`src/rtl/gray_step_sequencer_if.sv`:
```
// rtl/gray_step_sequencer_if.sv - command channel of the Gray step sequencer
interface gray_step_sequencer_if #(
  parameter int DATA_WID = 4
);
  logic                cmd_valid;
  logic                cmd_ready;
  logic [DATA_WID:0]   cmd_len;
  logic                cmd_clr;

  // Control side: offers commands, observes readiness
  modport master (
    output cmd_valid,
    output cmd_len,
    output cmd_clr,
    input  cmd_ready
  );

  // Sequencer side: consumes commands, reports readiness
  modport slave (
    input  cmd_valid,
    input  cmd_len,
    input  cmd_clr,
    output cmd_ready
  );
endinterface

```
`src/rtl/gray_step_sequencer.sv`:
```
// rtl/gray_step_sequencer.sv - command-driven Gray-code step counter
module gray_step_sequencer #(
  parameter int DATA_WID = 4
) (
  input  logic                  clk,
  input  logic                  n_reset,
  gray_step_sequencer_if.slave  cmd,
  input  logic                  pause,
  input  logic                  abort,
  output logic [DATA_WID-1:0]   Count,
  output logic                  busy,
  output logic                  done,
  output logic                  aborted
);

  typedef enum logic [1:0] {
    IDLE = 2'd0,
    RUN  = 2'd1,
    DONE = 2'd2
  } state_t;

  state_t              state;
  logic [DATA_WID-1:0] bin;
  logic [DATA_WID-1:0] bin_inc;
  logic [DATA_WID:0]   remaining;
  logic                ready_q;

  function automatic logic [DATA_WID-1:0] to_gray(input logic [DATA_WID-1:0] b);
    return b ^ (b >> 1);
  endfunction

  // Next binary position; wraps naturally at 2**DATA_WID
  assign bin_inc       = bin + 1'b1;
  assign cmd.cmd_ready = ready_q;

  // Sequencer FSM; every output is registered from the next-state decision,
  // and ready stays low until the first edge after reset release
  always_ff @(posedge clk or negedge n_reset) begin
    if (!n_reset) begin
      state     <= IDLE;
      bin       <= '0;
      remaining <= '0;
      Count     <= '0;
      busy      <= 1'b0;
      done      <= 1'b0;
      aborted   <= 1'b0;
      ready_q   <= 1'b0;
    end else begin
      done    <= 1'b0;
      aborted <= 1'b0;
      case (state)
        IDLE: begin
          // Clear applies before a same-edge accept, so the run starts at 0
          if (cmd.cmd_clr) begin
            bin   <= '0;
            Count <= '0;
          end
          if (cmd.cmd_valid && ready_q) begin
            remaining <= cmd.cmd_len;
            ready_q   <= 1'b0;
            if (cmd.cmd_len != '0) begin
              state <= RUN;
              busy  <= 1'b1;
            end else begin
              state <= DONE;
              done  <= 1'b1;
            end
          end else begin
            ready_q <= 1'b1;
          end
        end
        RUN: begin
          if (abort) begin
            state     <= IDLE;
            busy      <= 1'b0;
            aborted   <= 1'b1;
            remaining <= '0;
            ready_q   <= 1'b1;
          end else if (!pause) begin
            bin       <= bin_inc;
            Count     <= to_gray(bin_inc);
            remaining <= remaining - 1'b1;
            if (remaining == {{DATA_WID{1'b0}}, 1'b1}) begin
              state <= DONE;
              busy  <= 1'b0;
              done  <= 1'b1;
            end
          end
        end
        DONE: begin
          state   <= IDLE;
          ready_q <= 1'b1;
        end
        default: begin
          state   <= IDLE;
          busy    <= 1'b0;
          ready_q <= 1'b1;
        end
      endcase
    end
  end

endmodule
```
`src/flat_wrapper.sv`:
```
// flat-port wrapper written by rule: the top's interface ports become plain ports
module gray_step_sequencer_flat 
#(
  parameter int DATA_WID = 4
)
  (clk, n_reset, pause, abort, Count, busy, done, aborted, cmd_cmd_valid, cmd_cmd_len, cmd_cmd_clr, cmd_cmd_ready);
  gray_step_sequencer_if #(.DATA_WID(DATA_WID)) cmd_i ();
  input  logic clk;
  input  logic n_reset;
  input  logic pause;
  input  logic abort;
  output logic [DATA_WID-1:0] Count;
  output logic busy;
  output logic done;
  output logic aborted;
  input wire logic [$bits(cmd_i.cmd_valid)-1:0] cmd_cmd_valid;
  input wire logic [$bits(cmd_i.cmd_len)-1:0] cmd_cmd_len;
  input wire logic [$bits(cmd_i.cmd_clr)-1:0] cmd_cmd_clr;
  output wire logic [$bits(cmd_i.cmd_ready)-1:0] cmd_cmd_ready;
  assign cmd_i.cmd_valid = cmd_cmd_valid;
  assign cmd_i.cmd_len = cmd_cmd_len;
  assign cmd_i.cmd_clr = cmd_cmd_clr;
  assign cmd_cmd_ready = cmd_i.cmd_ready;
  gray_step_sequencer #(.DATA_WID(DATA_WID)) u_core (.clk(clk), .n_reset(n_reset), .cmd(cmd_i), .pause(pause), .abort(abort), .Count(Count), .busy(busy), .done(done), .aborted(aborted));
endmodule
```
`config.mk`:
```
export PLATFORM = ihp-sg13g2
export DESIGN_NAME = gray_step_sequencer_flat
export DESIGN_NICKNAME = d
export VERILOG_FILES = /design/src/rtl/gray_step_sequencer_if.sv /design/src/rtl/gray_step_sequencer.sv /design/src/flat_wrapper.sv
export SDC_FILE = /design/constraint.sdc
export NUM_CORES = 1
export LEC_CHECK = 0
export ABC_CLOCK_PERIOD_IN_PS = 1300
export CORE_MARGIN = 22
export CORE_UTILIZATION = 30
export DETAILED_ROUTE_END_ITERATION = 10
export DONT_BUFFER_PORTS = 1
export PLACE_DENSITY = 0.54
export SETUP_SLACK_MARGIN = 0.15
export SLEW_MARGIN = 20
export SYNTH_ARGS = -nofsm -noshare
export SYNTH_HDL_FRONTEND = slang
export SYNTH_SLANG_ARGS = --single-unit
```
`constraint.sdc`:
```
create_clock -name clk -period 1.3 [get_ports clk]
set_clock_uncertainty 0.15 [all_clocks]
set_input_delay 0.065 -clock clk [delete_from_list [all_inputs] [get_ports clk]]
set_output_delay 0.065 -clock clk [all_outputs]
set_load 0.01 [all_outputs]
```
==> results_dict.tcl, run 1 <==
set metrics [dict create \
    worstPathArrival_ps 1000 \
    antennaDiodeCount 0 \
    worstHoldPathType "input pin to flip-flop" \
    dp_hpwl_um 2330 \
    taps 0 \
    yosysWarnings 1 \
    die_area_um2 14400 \
    fillers 352 \
    status "finished clean" \
    place_ws_ps 140 \
    vias_per_cell 6.28 \
    synth_seq_cells 18 \
    numCtsBuffers 5 \
    comb_power_share 0.286 \
    grt_use_total 0.0337 \
    insertion_delay_ps 190 \
    fin_tns_setup_ps 0 \
    yosysTopAreaCell "dfrbpq_1" \
    seq_area_frac_synth 0.507 \
    setup_viol 0 \
    cts_buffer_depth 2 \
    syn_to_final_growth_pct 17.4 \
    first_pass_iters 4 \
    crit_type "flip-flop to flip-flop" \
    final_util 0.375 \
    period_needed_ps 1080 \
    switchingPower_uw 581 \
    grt_max_degree 19 \
    h-tree-depth 2 \
    antenna_found_initial 0 \
    worstReg2RegStart "u_core.state[0]" \
    drt_first_iter_violations 66 \
    synth_nets 119 \
    relSlewSlack 0.911 \
    syn_inst 108 \
    holdWs_ps 38.0 \
    coreArea_um2 5450 \
    initial_core_util 0.319 \
    power.total_mw 2.04 \
    fin_crit_sh 0.834 \
    drv_fanout 0 \
    cp_data_required_time_ps 1220 \
    slew_viol_final 0 \
    cts_tree "built" \
    die_h_um 120 \
    clk_transition_reported_paths_ps 40 \
    setup_ws_ps 216 \
    netlist_area_um2 1740 \
    tightest_slew_ps 223 \
    synthTopCellsByArea "dfrbpq_1 (51%), o21ai_1 (7.3%), a22oi_1 (5.0%)" \
    hold_start "pause" \
    rows 19 \
    postRouteAntennaNets 0 \
    grt_overflow 0 \
    drc 0 \
    peakVddDrop_mv 5.61 \
    seqPwrFrac 0.580 \
    fmax_ghz 0.922 \
    avgSynthCellArea_um2 16.1 \
    drt-total-wl_um 3290 \
    p_sw_frac 0.284 \
    port_buffers 0 \
    cp-startpoint "u_core.state[0]" \
    cts_sinks 18 \
    cap_violations 0 \
    vias 829 \
    grt_pass1_vias 829 \
    worstSetupStartpointType "flip-flop" \
    die_w_um 120 \
    rsz0062_at_grt "false" \
    boundaryPins 19 \
    nets 143 \
    p_int_mw 1.46 \
    synth_cell_types 29 \
    cellPowerDensity_nw_per_um2 1000 \
    worst_setup_path_end_kind "flip-flop" \
    cts-root-buf "buf_4" \
    p_leak_nw 223 \
    routabilityCongestion 0.527 \
    layout-drive-gt1-share 0.0985 \
    clockPowerShare 0.134 \
    critPathMaxFanout 7 \
    avgRoutedWirePerCell_um 24.9 \
    grt_pass1_wl_um 5100 \
    finalHoldViolations 0 \
    synth_top_area_frac 0.507 \
]
## repair_timing
action | 4_1_cts | 5_1_grt
setup buffers | 0 | 5
setup endpoints to repair | 2 | 8
hold buffers | 10 | 0
resized for setup | 1 | 0
endpoints found under the hold margin | 34 | 0
pin swaps | 0 | 2
## cell type report
| type | count | area [um2] | share of cell area |
|---|---|---|---|
| Clock buffer | 5 | 72.6 | 0.0356 |
| Clock inverter | 2 | 10.9 | 0.00533 |
| Inverter | 9 | 49.0 | 0.0240 |
| Multi-Input combinational cell | 76 | 742 | 0.364 |
| Sequential cell | 18 | 882 | 0.432 |
| Timing Repair Buffer | 22 | 285 | 0.140 |
## flip-flops by register name, indices dropped and copies added (netlist names)
| register | cells |
|---|---|
| u_core.remaining | 5 |
| u_core.bin | 4 |
| u_core.Count | 3 |
| u_core.state | 2 |
| u_core.aborted | 1 |
| u_core.busy | 1 |
| u_core.cmd.cmd_ready | 1 |
| u_core.done | 1 |
## placed cells by master (no fill, tap or decap), drive strengths merged
| master | instances |
|---|---|
| a221oi | 1 |
| nand2b | 4 |
| dfrbpq | 18 |
| xnor2 | 2 |
| a21oi | 4 |
| nor4 | 3 |
| buf | 17 |
| nand3 | 4 |
| inv | 11 |
| or2 | 2 |
| a21o | 1 |
| nor3 | 6 |
| o21ai | 14 |
| nor2b | 4 |
| and2 | 2 |
| and3 | 1 |
| nand3b | 1 |
| a22oi | 8 |
| nand2 | 5 |
| dlygate4sd3 | 10 |
| nand4 | 2 |
| nor2 | 11 |
| mux2 | 1 |
## cell families (layout without fill, tap and decap cells)
kind of cell / count (synthesis) / after routing / share of synthesized area
AOI/OAI and AO/OA: 28 / 28 / 0.160
and+or+nand+nor: 45 / 45 / 0.238
xor gates and xnor gates: 2 / 2 / 0.0167
muxes: 1 / 1 / 0.0104
buffers and inverters: 14 / 38 / 0.0679
DFF: 18 / 18 / 0.507
## critical path, stage by stage (launching register included)
cell and delay (ps):
dfrbpq_1 250, nor2b_1 130, a22oi_1 80, nor2_2 170, mux2_1 200
## synthesized netlist by cell type
library cell / count
dfrbpq_1: 18
o21ai_1: 14
nor2_1: 10
inv_1: 9
a22oi_1: 8
nand2_1: 5
nor3_1: 5
a21oi_1: 4
nand3_1: 4
nor2b_1: 4
nand2b_1: 3
nor4_1: 3
and2_1: 2
buf_4: 2
nand4_1: 2
xnor2_1: 2
a21o_1: 1
a221oi_1: 1
and3_1: 1
buf_1: 1
buf_2: 1
buf_8: 1
mux2_1: 1
nand2b_2: 1
nand3b_1: 1
nor2_2: 1
nor3_2: 1
or2_1: 1
or2_2: 1
## layer usage
| metal | GRT usage | wire, um | up-vias |
|---|---|---|---|
| Metal2 | 0.0705 | 1440 | 373 |
| Metal1 | - | - | 445 |
| Metal4 | 0 | 39 | 0 |
| Metal5 | 0 | 0 | - |
| Metal3 | 0.0645 | 1810 | 11 |
## power by group through the flow
stage          clock network (mW)  registers (mW)  logic [mW]
3_5_place_dp                    0            1.20       0.507
4_1_cts                     0.282            1.19       0.543
2_1_floorplan                   0            1.14       0.446
5_1_grt                     0.305            1.21       0.647
3_3_place_gp                    0            1.19       0.513
6_report                    0.274            1.18       0.585
## path summary, 6_finish.rpt
kind / end / slack, ps / depth (start not counted)
max: u_core.Count[1] / 220 / 4
min: u_core.state[0] / 40 / 4
max reg2reg: u_core.Count[1] / 220 / 4
min reg2reg: u_core.remaining[4] / 140 / 2
max in group asynchronous: u_core.Count[0] / 430 / 2
min in group asynchronous: u_core.bin[2] / 280 / 1
## metrics by stage
| step | instance area [um2] | std cells |
|---|---|---|
| 2_1_floorplan | 1740 | 108 |
| 3_3_place_gp | 1720 | 108 |
| 3_5_place_dp | 1720 | 108 |
| 4_1_cts | 1970 | 125 |
| 5_1_grt | 2040 | 132 |
| 6_report | 2040 | 132 |
(Power assumes the default switching activity.)
==> inputs of run 2 (changes only) <==
--- a/config.mk
+++ b/config.mk
@@ -5,7 +5,7 @@
 export SDC_FILE = /design/constraint.sdc
 export NUM_CORES = 1
 export LEC_CHECK = 0
-export ABC_CLOCK_PERIOD_IN_PS = 1300
+export ABC_CLOCK_PERIOD_IN_PS = 1050
 export CORE_MARGIN = 22
 export CORE_UTILIZATION = 30
 export DETAILED_ROUTE_END_ITERATION = 10
==> constraint.sdc (replaced) <==
create_clock -name clk -period 1.05 [get_ports clk]
set_clock_uncertainty 0.15 [all_clocks]
set_input_delay 0.0525 -clock clk [delete_from_list [all_inputs] [get_ports clk]]
set_output_delay 0.0525 -clock clk [all_outputs]
set_load 0.01 [all_outputs]
==> run 2 against run 1 <==
Compared with the run above: the flow now finishes with violations (negative hold slack); die area unchanged; clock power grew 28%; wire length up 2.2%; setup slack lost 170 ps; flip-flop and latch count did not move; first-iteration DRC count shrank 14%; via count rose by 1.7%; utilization rose by 1.5 points; hold slack worse by 240 ps; sequential power increased by 25%; final cell count is 7.6% higher.
==> results_dict.tcl, run 2 (synthesis gave the netlist of run 1 again) <==
set metrics [dict create \
    crit_chain "dlygate4sd3_1, nor4_1, nand2b_1, nor2b_1, a21o_1" \
    violations "negative hold slack" \
    cellPowerDensity_nw_per_um2 1250 \
    final_common_cell "buf_1" \
    critPathMaxFanout 3 \
    final_cell_mix "buf_1 (15), o21ai_1 (14), dfrbpq_1 (13)" \
    period_needed_ps 1000 \
    coreArea_um2 5450 \
    routabilityCongestion 0.516 \
    holdWs_ps -205 \
    place_ws_ps 14.6 \
    rsz0062_at_grt "true" \
    cp.buffers_inverters 1 \
    place_area_um2 1780 \
    worstSetupStartpointType "input pin" \
    fin_tns_setup_ps 0 \
    setup_viol 0 \
    nets 152 \
    grt_pass1_vias 864 \
    cts_tree "built" \
    fillers 349 \
    drv_fanout 0 \
    syn_to_final_growth_pct 22.0 \
    p_int_mw 1.90 \
    fmax_ghz 0.996 \
    boundaryPins 19 \
    grt_overflow 0 \
    largest_reg_flops 5 \
    vias 843 \
    insertion_delay_ps 190 \
    numCtsBuffers 5 \
    p_leak_nw 217 \
    reg_top3 "u_core.remaining x5, u_core.bin x4, u_core.Count x3" \
    final_util 0.389 \
    finalHoldViolations 16 \
    grt_use_total 0.0355 \
    peakVddDrop_mv 7.73 \
    taps 0 \
    die_h_um 120 \
    cp_data_required_time_ps 980 \
    comb_power_share 0.314 \
    drt_first_iter_violations 57 \
    seqPwrFrac 0.554 \
    die_w_um 120 \
    p_sw_frac 0.283 \
    drt-total-wl_um 3360 \
    first_pass_iters 4 \
    status "finished, violations left" \
    antenna_found_initial 0 \
    final_cell_area_um2 2120 \
    cp_slowest_cell "dlygate4sd3_1" \
    relSlewSlack 0.913 \
    critPathMaxStageDelay_ps 380 \
    cap_violations 0 \
    die_area_um2 14400 \
    cts_sinks 18 \
    grt_pass1_wl_um 5350 \
    worst_setup_path_end_kind "flip-flop" \
    crit_type "input pin to flip-flop" \
    worstPathArrival_ps 930 \
    rows 19 \
    layout-drive-gt1-share 0.232 \
    cts_buffer_depth 2 \
    clk_transition_reported_paths_ps 40 \
    antennaDiodeCount 0 \
    setup_ws_ps 46.2 \
    worstHoldPathType "input pin to flip-flop" \
    cts-root-buf "buf_4" \
    grt_max_degree 19 \
    avgRoutedWirePerCell_um 23.7 \
    slew_viol_final 0 \
    tightest_slew_ps 218 \
    clockPowerShare 0.132 \
    crit_family "simple AND/OR/NAND/NOR gates" \
    drc 0 \
    dp_hpwl_um 2460 \
    postRouteAntennaNets 0 \
    initial_core_util 0.319 \
    h-tree-depth 2 \
    port_buffers 0 \
    fin_crit_sh 0.956 \
    vias_per_cell 5.94 \
    switchingPower_uw 748 \
    largest_register "u_core.remaining" \
]
-- run 2: cell count changes in the layout (fill, tap and decap cells not counted), moves of 2 or more --
cell           change
buf_2              +9
nor2_2             +2
buf_1              +6
dfrbpq_1           -5
dfrbpq_2           +5
nor2_1             -2
dlygate4sd3_1      -4
-- run 2: final cells by class --
type | instances | area [um2] | share of cell area
Clock buffer | 6 | 79.8 | 0.0376
Clock inverter | 2 | 10.9 | 0.00513
Timing Repair Buffer | 31 | 314 | 0.148
Sequential cell | 18 | 891 | 0.420
Multi-Input combinational cell | 76 | 777 | 0.366
Inverter | 9 | 49.0 | 0.0231
-- run 2: layer usage --
metal / routed length (um) / GRT usage
Metal2: 1540 / 0.0731
Metal3: 1790 / 0.0690
Metal4: 29 / 0
Metal5: 10 / 0
-- run 2: stage by stage --
step	total power, mW	cells
finish	2.65	142
global route	2.81	142
CTS	2.62	137
detailed placement	2.14	116
global placement	2.15	116
floorplan	1.99	108
-- run 2: power by group through the flow --
| stage | sequential (mW) | combinational [mW] | clock (mW) |
|---|---|---|---|
| 2_1_floorplan | 1.43 | 0.560 | 0 |
| 3_3_place_gp | 1.48 | 0.663 | 0 |
| 3_5_place_dp | 1.48 | 0.659 | 0 |
| 4_1_cts | 1.47 | 0.791 | 0.361 |
| 5_1_grt | 1.50 | 0.921 | 0.390 |
| 6_report | 1.47 | 0.830 | 0.350 |
-- run 2: what timing repair did --
action | in CTS | in global routing
setup buffers | 9 | 0
endpoints found under the hold margin | 33 | 14
hold buffers | 4 | 2
endpoints found under the setup margin | 17 | 33
gates resized for setup | 9 | 8
pin swaps | 5 | 5
-- run 2: final timing paths --
check / startpoint / end / slack (ps) / cells past startpoint
max: cmd_cmd_len[1] / u_core.busy / 50 / 5
min: abort / u_core.aborted / -200 / 1
max reg2reg: u_core.state[0] / u_core.remaining[2] / 50 / 5
min reg2reg: u_core.remaining[3] / u_core.remaining[3] / 160 / 2
max in group asynchronous: n_reset / u_core.busy / 240 / 3
min in group asynchronous: n_reset / u_core.remaining[3] / 310 / 2
==> inputs of run 3 (changes only) <==
--- a/config.mk
+++ b/config.mk
@@ -10,7 +10,8 @@
 export CORE_UTILIZATION = 30
 export DETAILED_ROUTE_END_ITERATION = 10
 export DONT_BUFFER_PORTS = 1
-export PLACE_DENSITY = 0.54
+export GPL_ROUTABILITY_DRIVEN = 0
+export PLACE_DENSITY = 0.44
 export SETUP_SLACK_MARGIN = 0.15
 export SLEW_MARGIN = 20
 export SYNTH_ARGS = -nofsm -noshare
==> run 3 against run 2 <==
Compared with the run above: first-iteration DRC count fell by 42%; the flow finishes with violations (negative hold slack, max-fanout violations); power up 2.7%; utilization shrank 0.17 points; count of clock-buffer cells in the layout stayed put; via count grew 1.1%; design area is 0.43% lower; combinational power grew 8.7%; highest routed layer is now Metal4; global-route usage is essentially flat; final cell count is 2.1% lower.
==> results_dict.tcl, run 3 (synthesis gave the netlist of run 1 again) <==
set metrics [dict create \
    status "finished, violations left" \
    violations "negative hold slack, max-fanout violations" \
    taps 0 \
    peakVddDrop_mv 14.4 \
    holdWs_ps -193 \
    cts_buffer_depth 2 \
    comb_power_share 0.332 \
    antennaDiodeCount 0 \
    cap_violations 0 \
    dp_hpwl_um 2610 \
    reg_top3 "u_core.remaining x5, u_core.bin x4, u_core.Count x3" \
    final_util 0.388 \
    h-tree-depth 2 \
    avgRoutedWirePerCell_um 26.0 \
    drv_fanout 1 \
    final_common_cell "buf_1" \
    worstHoldPathType "input pin to flip-flop" \
    p_sw_frac 0.284 \
    worstReg2RegStart "u_core.state[1]" \
    rsz0062_at_grt "true" \
    grt_pass1_vias 834 \
    rrSetupSlack_ps 20 \
    p_int_mw 1.94 \
    timing.rr.end "u_core.remaining[1]" \
    dpl.cell_count 117 \
    crit_family "buffers and inverters" \
    p_leak_nw 214 \
    grt_use_total 0.0355 \
    clockPowerShare 0.129 \
    cts_sinks 18 \
    grt_overflow 0 \
    antenna_found_initial 0 \
    cts-root-buf "buf_4" \
    ff2ff_path_depth 6 \
    layout.cells.non_filler 139 \
    cp_data_required_time_ps 960 \
    drc 0 \
    insertion_delay_ps 180 \
    ff_latch_area_um2 891 \
    power.total_mw 2.72 \
    syn_to_final_growth_pct 21.5 \
    vias 852 \
    switchingPower_uw 773 \
    drt_first_iter_violations 33 \
    layout-drive-gt1-share 0.216 \
    setup_viol 0 \
    die_h_um 120 \
    critPathMaxStageDelay_ps 200 \
    worstPathArrival_ps 940 \
    port_buffers 0 \
    first_pass_iters 3 \
    drt-total-wl_um 3620 \
    die_area_um2 14400 \
    largest_reg_flops 5 \
    grt_max_degree 19 \
    critPathMaxFanout 8 \
    cellPowerDensity_nw_per_um2 1290 \
    worst_setup_path_end_kind "flip-flop" \
    worstSetupStartpointType "flip-flop" \
    final_cell_mix "buf_1 (16), o21ai_1 (14), dfrbpq_1 (13)" \
    largest_register "u_core.remaining" \
    min_delay_path_depth 1 \
    cp_slowest_cell "dfrbpq_2" \
    finalHoldViolations 15 \
    cp.buffers_inverters 2 \
    fmax_ghz 0.967 \
    coreArea_um2 5450 \
    relSlewSlack 0.797 \
    numCtsBuffers 5 \
    period_needed_ps 1030 \
    crit_type "flip-flop to flip-flop" \
    tightest_slew_ps 508 \
    place_area_um2 1810 \
    hold_end "u_core.aborted" \
    vias_per_cell 6.13 \
    die_w_um 120 \
    hold_start "abort" \
    slew_viol_final 0 \
    fillers 373 \
    seqPwrFrac 0.540 \
    clk_transition_reported_paths_ps 40 \
    boundaryPins 19 \
    multiInputGateArea_um2 773 \
    cts_tree "built" \
    postRouteAntennaNets 0 \
    rows 19 \
    crit_chain "buf_1, nor2b_2, a22oi_1, buf_8, nand3b_1, nand4_1" \
    nets 149 \
    final_cell_area_um2 2110 \
    initial_core_util 0.319 \
    fin_crit_sh 0.985 \
    grt_pass1_wl_um 5310 \
]
## run 3: layout make-up
type,instances,share of cell area
flip-flops and latches,18,0.422
clock buffers,6,0.0378
repair buffers,28,0.145
inverters,9,0.0241
clock inverters,2,0.00515
multi-input cells,76,0.366
## run 3: power groups by stage
stage / Sequential (mW) / Clock, mW / Combinational, mW
floorplan: 1.43 / 0 / 0.560
global placement: 1.48 / 0 / 0.716
detailed placement: 1.48 / 0 / 0.718
CTS: 1.47 / 0.364 / 0.828
global route: 1.50 / 0.381 / 0.990
finish: 1.47 / 0.349 / 0.902
## run 3: how the worst max path moves through the flow
stage	startpoint	endpoint	slack, ps	cells past startpoint
6_report	u_core.state[1]	u_core.remaining[1]	20	6
5_1_grt	u_core.state[1]	u_core.bin[3]	-40	5
4_1_cts	u_core.state[0]	u_core.remaining[1]	60	5
3_5_place_dp	u_core.state[1]	u_core.remaining[0]	30	4
3_3_place_gp	u_core.state[1]	u_core.remaining[3]	40	4
2_1_floorplan	u_core.state[1]	u_core.bin[2]	50	5
## run 3: worst register-to-register path: stages (launching register included)
cell and delay (ps):
dfrbpq_2 200, buf_1 80, nor2b_2 40, a22oi_1 140
buf_8 130, nand3b_1 70, nand4_1 90
## run 3: metal layers
metal	track usage	vias to the layer above	routed length, um
Metal1	-	453	-
Metal2	0.0868	393	1940
Metal3	0.0584	6	1670
Metal4	0	0	10
Metal5	0	-	0
## run 3: repair_timing
action	CTS	global route
hold endpoints to repair	35	33
setup buffers	7	2
endpoints found under the setup margin	17	18
pin swaps	5	4
hold buffers	2	3
resized for setup	11	4
## run 3: per-stage QoR
stage | hold slack [ps] | setup slack [ps] | setup TNS [ps]
2_1_floorplan | -0.492 | 53.5 | 0
3_3_place_gp | -1.69 | 37.2 | 0
3_5_place_dp | 0.384 | 32.5 | 0
4_1_cts | -196 | 59.4 | 0
5_1_grt | -200 | -40.1 | -230
6_report | -193 | 15.8 | 0
